$ cat src/rtl/pc_pkg.sv
// Shared definitions for the program counter slice.
//   PC_WIDTH        address width in bits
//   PC_RESET_ADDR   endAtual value after reset
//   PC_STACK_DEPTH  return-address stack entries (power of two, >=2)
//   pc_addr_t       address type
//   pc_cmd_t        decoded command, one per cycle
//   decodeCmd       priority decode: retorna > chama > carrega > incrementa > hold
package pc_pkg;

   localparam int PC_WIDTH       = 8;
   localparam int PC_STACK_DEPTH = 4;

   typedef logic [PC_WIDTH-1:0] pc_addr_t;

   localparam pc_addr_t PC_RESET_ADDR = 8'h00;

   typedef enum logic [2:0] {
      CMD_HOLD,
      CMD_INC,
      CMD_LOAD,
      CMD_CALL,
      CMD_RET
   } pc_cmd_t;

   // Only the highest-priority asserted command survives.
   function automatic pc_cmd_t decodeCmd(input logic ret, input logic call,
                                         input logic load, input logic inc);
      if (ret)       return CMD_RET;
      else if (call) return CMD_CALL;
      else if (load) return CMD_LOAD;
      else if (inc)  return CMD_INC;
      else           return CMD_HOLD;
   endfunction

endpackage

$ cat src/rtl/pc_pilha.sv
// LIFO return-address stack for the program counter.
//   clk    in   system clock, rising edge
//   reset  in   synchronous active-high reset (empties the stack)
//   push   in   write din on top (ignored when full)
//   pop    in   discard top entry (ignored when empty)
//   din    in   WIDTH address to push
//   dout   out  WIDTH current top entry (don't-care when empty)
//   vazia  out  stack holds 0 entries
//   cheia  out  stack holds DEPTH entries
// push and pop are never requested together by the top level; push wins if they are.
module pc_pilha
   import pc_pkg::*;
#(
   parameter int WIDTH = PC_WIDTH,
   parameter int DEPTH = PC_STACK_DEPTH
) (
   input  logic             clk,
   input  logic             reset,
   input  logic             push,
   input  logic             pop,
   input  logic [WIDTH-1:0] din,
   output logic [WIDTH-1:0] dout,
   output logic             vazia,
   output logic             cheia
);

   localparam int PW = $clog2(DEPTH);

   logic [WIDTH-1:0] mem [DEPTH];
   logic [PW:0]      count;
   logic [PW-1:0]    topIdx;

   // NOTE: sequential state is assigned with <= so every flop samples pre-edge values.
   always_ff @(posedge clk) begin
      if (reset) begin
         count <= '0;
      end else if (push && !cheia) begin
         count <= count + 1'b1;
      end else if (pop && !vazia) begin
         count <= count - 1'b1;
      end
   end

   // NOTE: storage has no reset; the count alone defines which entries are valid.
   always_ff @(posedge clk) begin
      if (!reset && push && !cheia) begin
         mem[count[PW-1:0]] <= din;
      end
   end

   // Wraps to the last slot when empty; the value is unused then.
   assign topIdx = count[PW-1:0] - PW'(1);
   assign dout   = mem[topIdx];

   // Flags decode the registered count, so they change only on a clock edge.
   assign vazia = (count == '0);
   assign cheia = (count == (PW+1)'(DEPTH));

endmodule

$ cat src/rtl/pc.sv
// Program counter with call/return stack.
//   clk         in   system clock, rising edge
//   reset       in   synchronous active-high reset, wins over every command
//   novoEnd     in   WIDTH jump/call target
//   carrega     in   load novoEnd
//   incrementa  in   advance by one (wraps modulo 2^WIDTH)
//   chama       in   call: push endAtual+1, jump to novoEnd
//   retorna     in   return: jump to popped address
//   endAtual    out  WIDTH current instruction address (registered)
//   pilhaVazia  out  stack empty
//   pilhaCheia  out  stack full
//   erroPilha   out  sticky overflow/underflow flag, cleared only by reset
module pc
   import pc_pkg::*;
#(
   parameter int               WIDTH       = PC_WIDTH,
   parameter logic [WIDTH-1:0] RESET_ADDR  = PC_RESET_ADDR,
   parameter int               STACK_DEPTH = PC_STACK_DEPTH
) (
   input  logic             clk,
   input  logic             reset,
   input  logic [WIDTH-1:0] novoEnd,
   input  logic             carrega,
   input  logic             incrementa,
   input  logic             chama,
   input  logic             retorna,
   output logic [WIDTH-1:0] endAtual,
   output logic             pilhaVazia,
   output logic             pilhaCheia,
   output logic             erroPilha
);

   pc_cmd_t          cmd;
   logic [WIDTH-1:0] nextAddr;
   logic [WIDTH-1:0] retAddr;
   logic [WIDTH-1:0] topAddr;
   logic             pushReq;
   logic             popReq;
   logic             stackErr;

   assign cmd     = decodeCmd(retorna, chama, carrega, incrementa);
   assign retAddr = endAtual + WIDTH'(1);

   // NOTE: every output of this block gets a default first, so no path can infer a latch.
   always_comb begin
      nextAddr = endAtual;
      pushReq  = 1'b0;
      popReq   = 1'b0;
      stackErr = 1'b0;
      case (cmd)
         CMD_RET: begin
            if (!pilhaVazia) begin
               nextAddr = topAddr;
               popReq   = 1'b1;
            end else begin
               stackErr = 1'b1;
            end
         end
         CMD_CALL: begin
            // The jump is taken even when the push has to be dropped.
            nextAddr = novoEnd;
            if (!pilhaCheia) pushReq  = 1'b1;
            else             stackErr = 1'b1;
         end
         CMD_LOAD: nextAddr = novoEnd;
         CMD_INC:  nextAddr = retAddr;
         default:  nextAddr = endAtual;
      endcase
   end

   always_ff @(posedge clk) begin
      if (reset) begin
         endAtual  <= RESET_ADDR;
         erroPilha <= 1'b0;
      end else begin
         endAtual <= nextAddr;
         if (stackErr) erroPilha <= 1'b1;
      end
   end

   pc_pilha #(
      .WIDTH (WIDTH),
      .DEPTH (STACK_DEPTH)
   ) uPilha (
      .clk   (clk),
      .reset (reset),
      .push  (pushReq),
      .pop   (popReq),
      .din   (retAddr),
      .dout  (topAddr),
      .vazia (pilhaVazia),
      .cheia (pilhaCheia)
   );

endmodule

$ cat config.mk
export PLATFORM = asap7
export DESIGN_NAME = pc
export DESIGN_NICKNAME = d
export VERILOG_FILES = /design/src/rtl/pc_pkg.sv /design/src/rtl/pc_pilha.sv /design/src/rtl/pc.sv
export SDC_FILE = /design/constraint.sdc
export NUM_CORES = 1
export LEC_CHECK = 0
export ABC_AREA = 1
export BUFFER_PORTS_ARGS = -buffer_cell BUFx2_ASAP7_75t_R
export CORE_MARGIN = 1.5
export CORE_UTILIZATION = 40
export CORNER = TC
export CTS_CLUSTER_DIAMETER = 25
export DETAILED_ROUTE_END_ITERATION = 10
export PLACE_DENSITY = 0.66
export SLEW_MARGIN = 25
export SYNTH_ARGS = -nofsm -noshare
export SYNTH_HDL_FRONTEND = slang
export SYNTH_SLANG_ARGS = --single-unit
$ cat constraint.sdc
# times in ps, capacitances in fF
create_clock -name clk -period 700 [get_ports clk]
set_clock_uncertainty 20 [all_clocks]
set_input_delay 70 -clock clk [delete_from_list [all_inputs] [get_ports clk]]
set_output_delay 70 -clock clk [all_outputs]
set_load 5 [all_outputs]
==> metrics, run 1 <==
area leader, netlist DFFHQNx1; # port buffers 24; maxcap violations 0; sequential fraction of the synthesis area between 30 and 40%; Worst-Skew Late Latency ~58 ps; share of cells above drive strength 1 ~15%; CP Launch Type flop; Worst Tran Pin Value 199 ps; relative slew slack about 38%; Root Buffer BUFx2; row count 37; number of detailed-routing iterations run before antenna repair 2; Syn Std Cell Area about 42 µm²; Worst Path Arrival roughly 450 ps; chip height about 13 µm; Final GP Congestion around 0.52; CTS tree built; layout net count 370; H-tree depth 2; post-route cell area approximately 45 µm²; final WL between 800 and 900 µm; DRC violations left 0; largest net degree at the start of global routing 34; Setup Buffers After CTS 0; Area Overhead vs Synth 8.77%; Max IR drop VDD between 1.5 and 2 mV; area share of the largest cell type after synthesis 30.9%; top post-synthesis cells by area DFFHQNx1 (31%), OAI21x1 (22%), NOR2x1 (9.1%), NOR3x1 (7.3%), INVx1 (6.1%); DR iter-0 viols 47; IO Count 25; crit path time final roughly 430 ps; CORE AREA 101 µm²; Routed Antenna Nets 0; pre-CTS setup slack 285 ps; total negative slack 0 ps; initial core utilization ~40%; Ys Warns 1; fmax approximately 2.3 GHz; CTS clock-pin slew for the worst setup and hold paths around 45 ps; vias per cell around 6.6; Async SR Flop Fraction 0%; # setup viols final 0; post-synth net total 350; gr ovfl total 0; Die ar. ~170 µm²; Max clock buf depth 2; worst-path fanout max 17; Power Dens Cells 5550 nW/µm²; Total Routing Usage GR under 10%; Post-DP HPWL between 600 and 700 µm; Resized cells post-CTS 0; critical path endpoint category flop; Ant. Diodes 0; LEAKAGE ~33 nW; Avg WL per Cell 1.89 µm; Main synth FF type DFFHQNx1; Die Wd between 10 and 15 µm; Yosys reg bits between 40 and 50; unrepaired setup endpoints after global routing no; count of cell types in the netlist 25; Max Slew Vio Count 0; Num CTS Buffers 5; final worst-path cycle share roughly three fifths; Hold Crit Class in -> reg; status completed; critical setup path kind reg -> reg; first-pass GRT wire length roughly 1.3 mm; vias in the first global route 2678; Setup WS post-layout about 270 ps; hold-fix buffers at CTS 1; total number of vias about 2800; CTS Sinks 44; Syn Area/Cell ~0.12 µm²; critical path required time between 700 and 800 ps; Cells after Synth approximately 340; area post-placement roughly 44 µm²; final hold vios 0
[per-layer routing]
layer / vias to the layer above / GRT usage, % / wire length (µm) / share of wire (%)
M7: - / 0 / 0 / 0
M6: 0 / 0 / 0 / 0
M5: 0 / 1.59 / 19 / 2.3
M4: 23 / 1.50 / 43 / 5.3
M3: 99 / 11.5 / 406 / 50
M2: 1583 / 13.7 / 345 / 42
M1: 1123 / - / - / -
[where the power goes]
| part | total [W] | internal [W] | leakage, nW | switching, W |
|---|---|---|---|---|
| clock | 0.0000382 | 0.0000115 | 0.682 | 0.0000267 |
| sequential | 0.000118 | 0.000105 | 9.90 | 0.0000135 |
| combinational | 0.0000942 | 0.0000295 | 22.6 | 0.0000646 |
[cell usage in the layout (no fill, tap or decap), types with 2 or more instances in the layout]
cell,instances
AND2x2,5
AO21x1,2
AO22x1,2
AOI21x1,19
BUFx2,30
BUFx3,2
DFFHQNx1,44
INVx1,58
INVx2,2
NAND2x1,21
NAND2x2,4
NAND3x1,8
NOR2x1,43
NOR2x2,2
NOR3x1,19
OAI21x1,80
OAI22x1,4
OR4x1,2
XOR2x2,2
[cell usage after synthesis, types with 4 or more instances]
cell type / number
NOR2x1: 43
NAND2x2: 4
DFFHQNx1: 44
NAND3x1: 8
OAI22x1: 4
NOR3x1: 19
OAI21x1: 80
INVx1: 58
AND2x2: 5
NAND2x1: 21
AOI21x1: 19
BUFx3: 4
BUFx2: 8
[flip-flops by register name (all words and copies together) (netlist names)]
signal,count
uPilha.mem,32
endAtual,8
uPilha.count,3
erroPilha,1
[final cells by class]
| class | count | area, µm² |
|---|---|---|
| clock inverters | 2 | 0.175 |
| flip-flops and latches | 44 | 12.8 |
| well taps | 74 | 2.16 |
| repair buffers | 27 | 2.00 |
| clock buffers | 6 | 0.481 |
| inverters | 60 | 2.65 |
| multi-input cells | 218 | 24.9 |
| fillers | 537 | 56.2 |
[worst max-delay path, cell delays in order (launching register included)]
cell	delay, ps
DFFHQNx1	69
BUFx3	49
INVx1	74
NAND2x1	80
OR4x1	89
OAI21x1	26
[final timing paths]
check,startpoint,to,slack (ps),cells past startpoint
worst min-delay path,reset,uPilha.count[2],14,3
worst min register to register,uPilha.mem[2][0],uPilha.mem[2][0],38,3
worst max-delay path,uPilha.count[0],uPilha.mem[1][2],271,5
worst max register to register,uPilha.count[0],uPilha.mem[1][2],271,5
[cells by family after synthesis]
family	after synthesis	synth area share (%)
xor+xnor	3	1.16
compound gates	108	30.5
flops	44	30.9
buf+inv	74	9.19
simple gates	107	28.3
[metrics by stage]
stage	utilization (%)	hold slack [ps]	power, W	std cells
after global routing	44.6	12.9	0.000260	431
after detailed placement	43.8	40.6	0.000216	422
after CTS	44.6	13.7	0.000252	431
after global placement	43.8	39.8	0.000216	422
after floorplan	-	38.5	0.000204	336
final	44.6	14.0	0.000251	431
Note: power is estimated with default switching activity, not from simulation.
==> run 2: changes to the inputs <==
==> constraint.sdc (replaced) <==
# times in ps, capacitances in fF
create_clock -name clk -period 410 [get_ports clk]
set_clock_uncertainty 20 [all_clocks]
set_input_delay 41 -clock clk [delete_from_list [all_inputs] [get_ports clk]]
set_output_delay 41 -clock clk [all_outputs]
set_load 5 [all_outputs]
==> run 2 against run 1 <==
Net effect: final area rose by 4.2%; die area did not move; global-route usage fell by 0.068 points; sequential share of layout area fell by 1.1 points; via count fell by 0.50%; critical endpoint is now endAtual[0]; register-to-register slack got worse by 190 ps; fmax rose by 29%; clock power rose to 2.9 times the previous value; clock-buffer cell count rose by 2; critical path type unchanged; first-iteration DRC count fell by 64%; combinational power rose by 75%; power rose by 90%.
==> metrics, run 2 (synthesis results as in run 1) <==
cells on worst reg2reg path 8 (was 5); P_int 0.000298 W (was 0.000146 W); LEAKAGE 36.0 nW (was 33.2 nW); Power Dens Cells 10100 nW/µm² (was 5550 nW/µm²); CTS Sinks 44 (unchanged); Design Power 0.000476 W (was 0.000251 W); Clock power frac 23.0% (was 15.2%); Root Buffer BUFx2 (unchanged); commonest non-fill, non-tap cell in the layout OAI21x1 (unchanged); CP Cell Sequence NAND2x2 > BUFx3 > NOR2x1 > NAND2x1 > NAND2x1 > NOR2x1 > AOI21x1 > BUFx2 (was BUFx3 > INVx1 > NAND2x1 > OR4x1 > OAI21x1); largest net degree at the start of global routing 23 (was 34); DR iter-0 viols 17 (was 47); H-tree depth 2 (unchanged); total negative slack 0 ps (unchanged); Psw 0.000178 W (was 0.000105 W); DRC violations left 0 (unchanged); worst reg2reg setup slack 78 ps (was 271 ps); Hold Crit Class in -> reg (unchanged); M2 usage 13.4% (was 13.7%); unrepaired setup endpoints after global routing no (unchanged); Num CTS Buffers 5 (unchanged); relative slew slack 65.6% (was 37.8%); Max Slew Vio Count 0 (unchanged); Total Routing Usage GR 5.76% (was 5.83%); Avg WL per Cell 1.80 µm (was 1.89 µm); critical path endpoint category flop (unchanged); Worst-Skew Late Latency 57 ps (was 58 ps); Ant. Diodes 0 (unchanged); M2 Wirelength 333 µm (was 345 µm); grt M4 use 1.61% (was 1.50%); Post-DP HPWL 606 µm (was 619 µm); number of detailed-routing iterations run before antenna repair 3 (was 2); chip height 13.2 µm (unchanged); CTS tree built (unchanged); IO Count 25 (unchanged); Die Wd 13.2 µm (unchanged); Max clock buf depth 2 (unchanged); row count 37 (unchanged); CTS clock-pin slew for the worst setup and hold paths 44 ps (was 45 ps); final WL 801 µm (was 814 µm); logic gate share of total power 34.7% (was 37.6%); Sw Ratio 37.4% (was 41.8%); Setup Buffers After CTS 0 (unchanged); critical setup path kind reg -> reg (unchanged); critical path required time 436 ps (was 722 ps); Worst Tran Pin Value 110 ps (was 199 ps); post-route cell area 47.1 µm² (was 45.2 µm²); Max IR drop VDD 3.50 mV (was 1.64 mV); final hold vios 0 (unchanged); share of cells above drive strength 1 18.1% (was 14.8%); layout net count 384 (was 370); Reg power frac 42.3% (was 47.2%); Routed Antenna Nets 0 (unchanged); # setup viols final 0 (unchanged); fmax 3.01 GHz (was 2.33 GHz); most utilized layer in the global route result M2 (unchanged); CORE AREA 101 µm² (unchanged); Critical Path End endAtual[0] (was uPilha.mem[1][2]); gr ovfl total 0 (unchanged); # port buffers 24 (unchanged); DR WL M3 398 µm (was 406 µm); CP Launch Point uPilha.count[1] (was uPilha.count[0]); Worst Path Arrival 358 ps (was 451 ps); reg2reg start uPilha.count[1] (was uPilha.count[0]); vias in the first global route 2654 (was 2678); initial core utilization 41.0% (unchanged); maxcap violations 0 (unchanged); hold path startpoint novoEnd[6] (was reset); Area Overhead vs Synth 13.3% (was 8.77%); CP peak stage delay 70 ps (was 89 ps); crit path time final 332 ps (was 429 ps); wire length on M4 51 µm (was 43 µm); crit path max-delay cell type DFFHQNx1 (was OR4x1); Final GP Congestion 0.537 (was 0.522); GRT M3 Usage 11.6% (was 11.5%); Die ar. 174 µm² (unchanged); area post-placement 45.1 µm² (was 44.5 µm²); final worst-path cycle share 81.0% (was 61.4%); Critical R2R Capture endAtual[0] (was uPilha.mem[1][2]); commonest non-fill, non-tap cells in the layout OAI21x1 (80), INVx1 (58), DFFHQNx1 (44) (unchanged); max reg flops 32 (unchanged); vias per cell 6.32 (was 6.56); CP Launch Type flop (unchanged); worst-path fanout max 16 (was 17); total number of vias 2814 (was 2828); status completed (unchanged); first-pass GRT wire length 1.32 mm (was 1.34 mm)
[run 2: layout make-up]
class                           count  area (µm²)
Timing Repair Buffer               41        3.18
Clock buffer                        8        1.36
Tap cell                           74        2.16
Inverter                           60        2.65
Multi-Input combinational cell    218        24.9
Fill cell                         546        54.3
Sequential cell                    44        12.8
[run 2: metrics by stage]
stage               setup WS (ps)  instances  hold slack [ps]  util (%)
floorplan                     117        336             15.7         -
global placement             84.7        429             39.8      44.5
detailed placement           80.4        429             40.6      44.5
CTS                          80.5        445            0.650      46.4
global route                 61.4        445             1.06      46.4
finish                       78.0        445             1.29      46.4
[run 2: worst max-delay path, delay by kind of cell (launching register included)]
family	cells	cell delay [ps]
buffers and inverters	2	63
AO/OA/AOI/OAI	1	14
flip-flops	1	70
AND/OR/NAND/NOR	5	150
[run 2: worst min-delay path by stage]
stage | to | cells past startpoint
6_report | endAtual[6] | 5
5_1_grt | endAtual[5] | 5
4_1_cts | endAtual[1] | 3
3_5_place_dp | uPilha.count[2] | 2
3_3_place_gp | uPilha.mem[3][1] | 3
2_1_floorplan | uPilha.count[2] | 1
[run 2: what timing repair did]
action / CTS / global route
endpoints found under the hold margin: 6 / 0
gates resized for setup: 0 / 0
hold buffers: 8 / 0
[run 2: routing by layer]
metal | vias to the layer above | part of all wire (%)
M4 | 18 | 6.4
M3 | 114 | 50
M5 | 0 | 2.1
M7 | - | 0
M6 | 0 | 0
M1 | 1151 | -
M2 | 1531 | 42
[run 2: power groups by stage]
stage / Combinational, W / Clock [W] / Sequential, W
global route: 0.000176 / 0.000114 / 0.000203
floorplan: 0.000143 / 0 / 0.000206
global placement: 0.000163 / 0 / 0.000207
detailed placement: 0.000164 / 0 / 0.000208
finish: 0.000165 / 0.000110 / 0.000201
CTS: 0.000166 / 0.000111 / 0.000202
==> run 3: changes to the inputs <==
==> constraint.sdc (replaced) <==
# times in ps, capacitances in fF
create_clock -name clk -period 340 [get_ports clk]
set_clock_uncertainty 20 [all_clocks]
set_input_delay 34 -clock clk [delete_from_list [all_inputs] [get_ports clk]]
set_output_delay 34 -clock clk [all_outputs]
set_load 5 [all_outputs]
==> run 3 against run 2 <==
Net effect: core utilization rose by 0.45 points; critical path depth is 3 lower; register-to-register slack got worse by 49 ps; flip-flop and latch count did not move.
==> metrics, run 3 (synthesis results as in run 1) <==
fmax 3.22 GHz (was 3.01 GHz); vias in the first global route 2687 (was 2654); Design Power 0.000574 W (was 0.000476 W); Max Slew Vio Count 0 (unchanged); worst-path fanout max 17 (was 16); Worst Tran Pin Value 102 ps (was 110 ps); CP Launch Type flop (unchanged); CTS Sinks 44 (unchanged); Top cell by count, worst path OAI21x1; max reg flops 32 (unchanged); commonest non-fill, non-tap cell in the layout OAI21x1 (unchanged); CTS tree built (unchanged); post-route insts no fill 451 (was 445); row count 37 (unchanged); Power Dens Cells 12100 nW/µm² (was 10100 nW/µm²); relative slew slack 68.2% (was 65.6%); Post-DP HPWL 614 µm (was 606 µm); number of detailed-routing iterations run before antenna repair 2 (was 3); Total Routing Usage GR 5.52% (was 5.76%); maxcap violations 0 (unchanged); crit path max-delay cell type DFFHQNx1 (unchanged); worst reg2reg setup slack 29 ps (was 78 ps); chip height 13.2 µm (unchanged); DRC violations left 0 (unchanged); status completed (unchanged); Area Overhead vs Synth 14.4% (was 13.3%); total number of vias 2786 (was 2814); final worst-path cycle share 91.5% (was 81.0%); Resized cells post-CTS 0 (unchanged); Routed Antenna Nets 0 (unchanged); Max clock buf depth 2 (unchanged); DR WL M3 378 µm (was 398 µm); initial core utilization 41.0% (unchanged); Ant. Diodes 0 (unchanged); Final GP Congestion 0.520 (was 0.537); vias per cell 6.18 (was 6.32); Max IR drop VDD 4.33 mV (was 3.50 mV); Root Buffer BUFx2 (unchanged); Die Wd 13.2 µm (unchanged); gr ovfl total 0 (unchanged); Worst Path Arrival 333 ps (was 358 ps); LEAKAGE 36.5 nW (was 36.0 nW); Die ar. 174 µm² (unchanged); CORE AREA 101 µm² (unchanged); crit path time final 311 ps (was 332 ps); DR iter-0 viols 33 (was 17); # setup viols final 0 (unchanged); wire length on M4 43 µm (was 51 µm); Hold Crit Class in -> reg (unchanged); critical setup path kind reg -> reg (unchanged); M2 Wirelength 327 µm (was 333 µm); total negative slack 0 ps (unchanged); H-tree depth 2 (unchanged); critical path endpoint category flop (unchanged); Multi-input gate area 24.9 µm² (unchanged); final hold vios 0 (unchanged); CTS clock-pin slew for the worst setup and hold paths 43 ps (was 44 ps); first-pass GRT wire length 1.27 mm (was 1.32 mm); hold-fix buffers at CTS 11 (was 8); critical path required time 362 ps (was 436 ps); final WL 766 µm (was 801 µm); top routing layer in use M5 (unchanged); Avg WL per Cell 1.70 µm (was 1.80 µm); Filler cells 509 (was 546); commonest non-fill, non-tap cells in the layout OAI21x1 (80), INVx1 (58), DFFHQNx1 (44) (unchanged); IO Count 25 (unchanged); Worst-Skew Late Latency 58 ps (was 57 ps); Setup Buffers After CTS 0 (unchanged); CP Cell Sequence BUFx3 > NOR2x1 > INVx1 > OAI21x1 > OAI21x1 (was NAND2x2 > BUFx3 > NOR2x1 > NAND2x1 > NAND2x1 > NOR2x1 > AOI21x1 > BUFx2); # port buffers 24 (unchanged); largest net degree at the start of global routing 29 (was 23); share of cells above drive strength 1 19.4% (was 18.1%); layout net count 390 (was 384); CP peak stage delay 70 ps (about the same); FF/Latch Area 12.8 µm² (unchanged); Num CTS Buffers 5 (unchanged); placed cell count 430 (was 429); unrepaired setup endpoints after global routing no (unchanged)
[run 3: changes by cell type in the layout (fill, tap and decap cells not counted)]
cell,before,now
BUFx3,8,9
BUFx2,37,42
[run 3: critical path: cells and delay by family (launching register included)]
family                 cells  cell delay (ps)
AOI/OAI and AO/OA          2               32
DFF                        1               70
buffers and inverters      2              114
and+or+nand+nor            1               51
[run 3: worst paths after layout]
kind	from	endpoint	cells past startpoint
worst max-delay path	uPilha.count[0]	uPilha.mem[3][6]	5
worst min-delay path	retorna	erroPilha	3
worst max register to register	uPilha.count[0]	uPilha.mem[3][6]	5
worst min register to register	uPilha.mem[2][1]	uPilha.mem[2][1]	3
[run 3: layout make-up]
| class | instances | area share (%) |
|---|---|---|
| flip-flops and latches | 44 | 27.0 |
| inverters | 60 | 5.58 |
| repair buffers | 47 | 7.64 |
| multi-input cells | 218 | 52.4 |
| well taps | 74 | 4.54 |
| clock buffers | 8 | 2.85 |
[run 3: routing by layer]
metal / GRT usage [%] / vias to the layer above
M6: 0 / 0
M7: 0 / -
M1: - / 1163
M3: 11.2 / 83
M2: 12.9 / 1520
M4: 1.43 / 20
M5: 1.24 / 0
[run 3: power breakdown]
group / internal, W / total, W / switching, W
Combinational: 0.0000658 / 0.000199 / 0.000133
Sequential: 0.000216 / 0.000243 / 0.0000271
Clock: 0.0000784 / 0.000133 / 0.0000542
[run 3: metrics by stage]
stage	area (µm²)	hold WS, ps	utilization (%)	worst slack [ps]
6_report	47.5	1.35	46.9	29.1
5_1_grt	47.5	0.666	46.9	23.0
4_1_cts	47.4	0.00996	46.7	36.6
3_5_place_dp	45.2	31.7	44.6	41.6
3_3_place_gp	45.2	31.5	44.6	44.8
2_1_floorplan	41.6	8.71	-	47.5
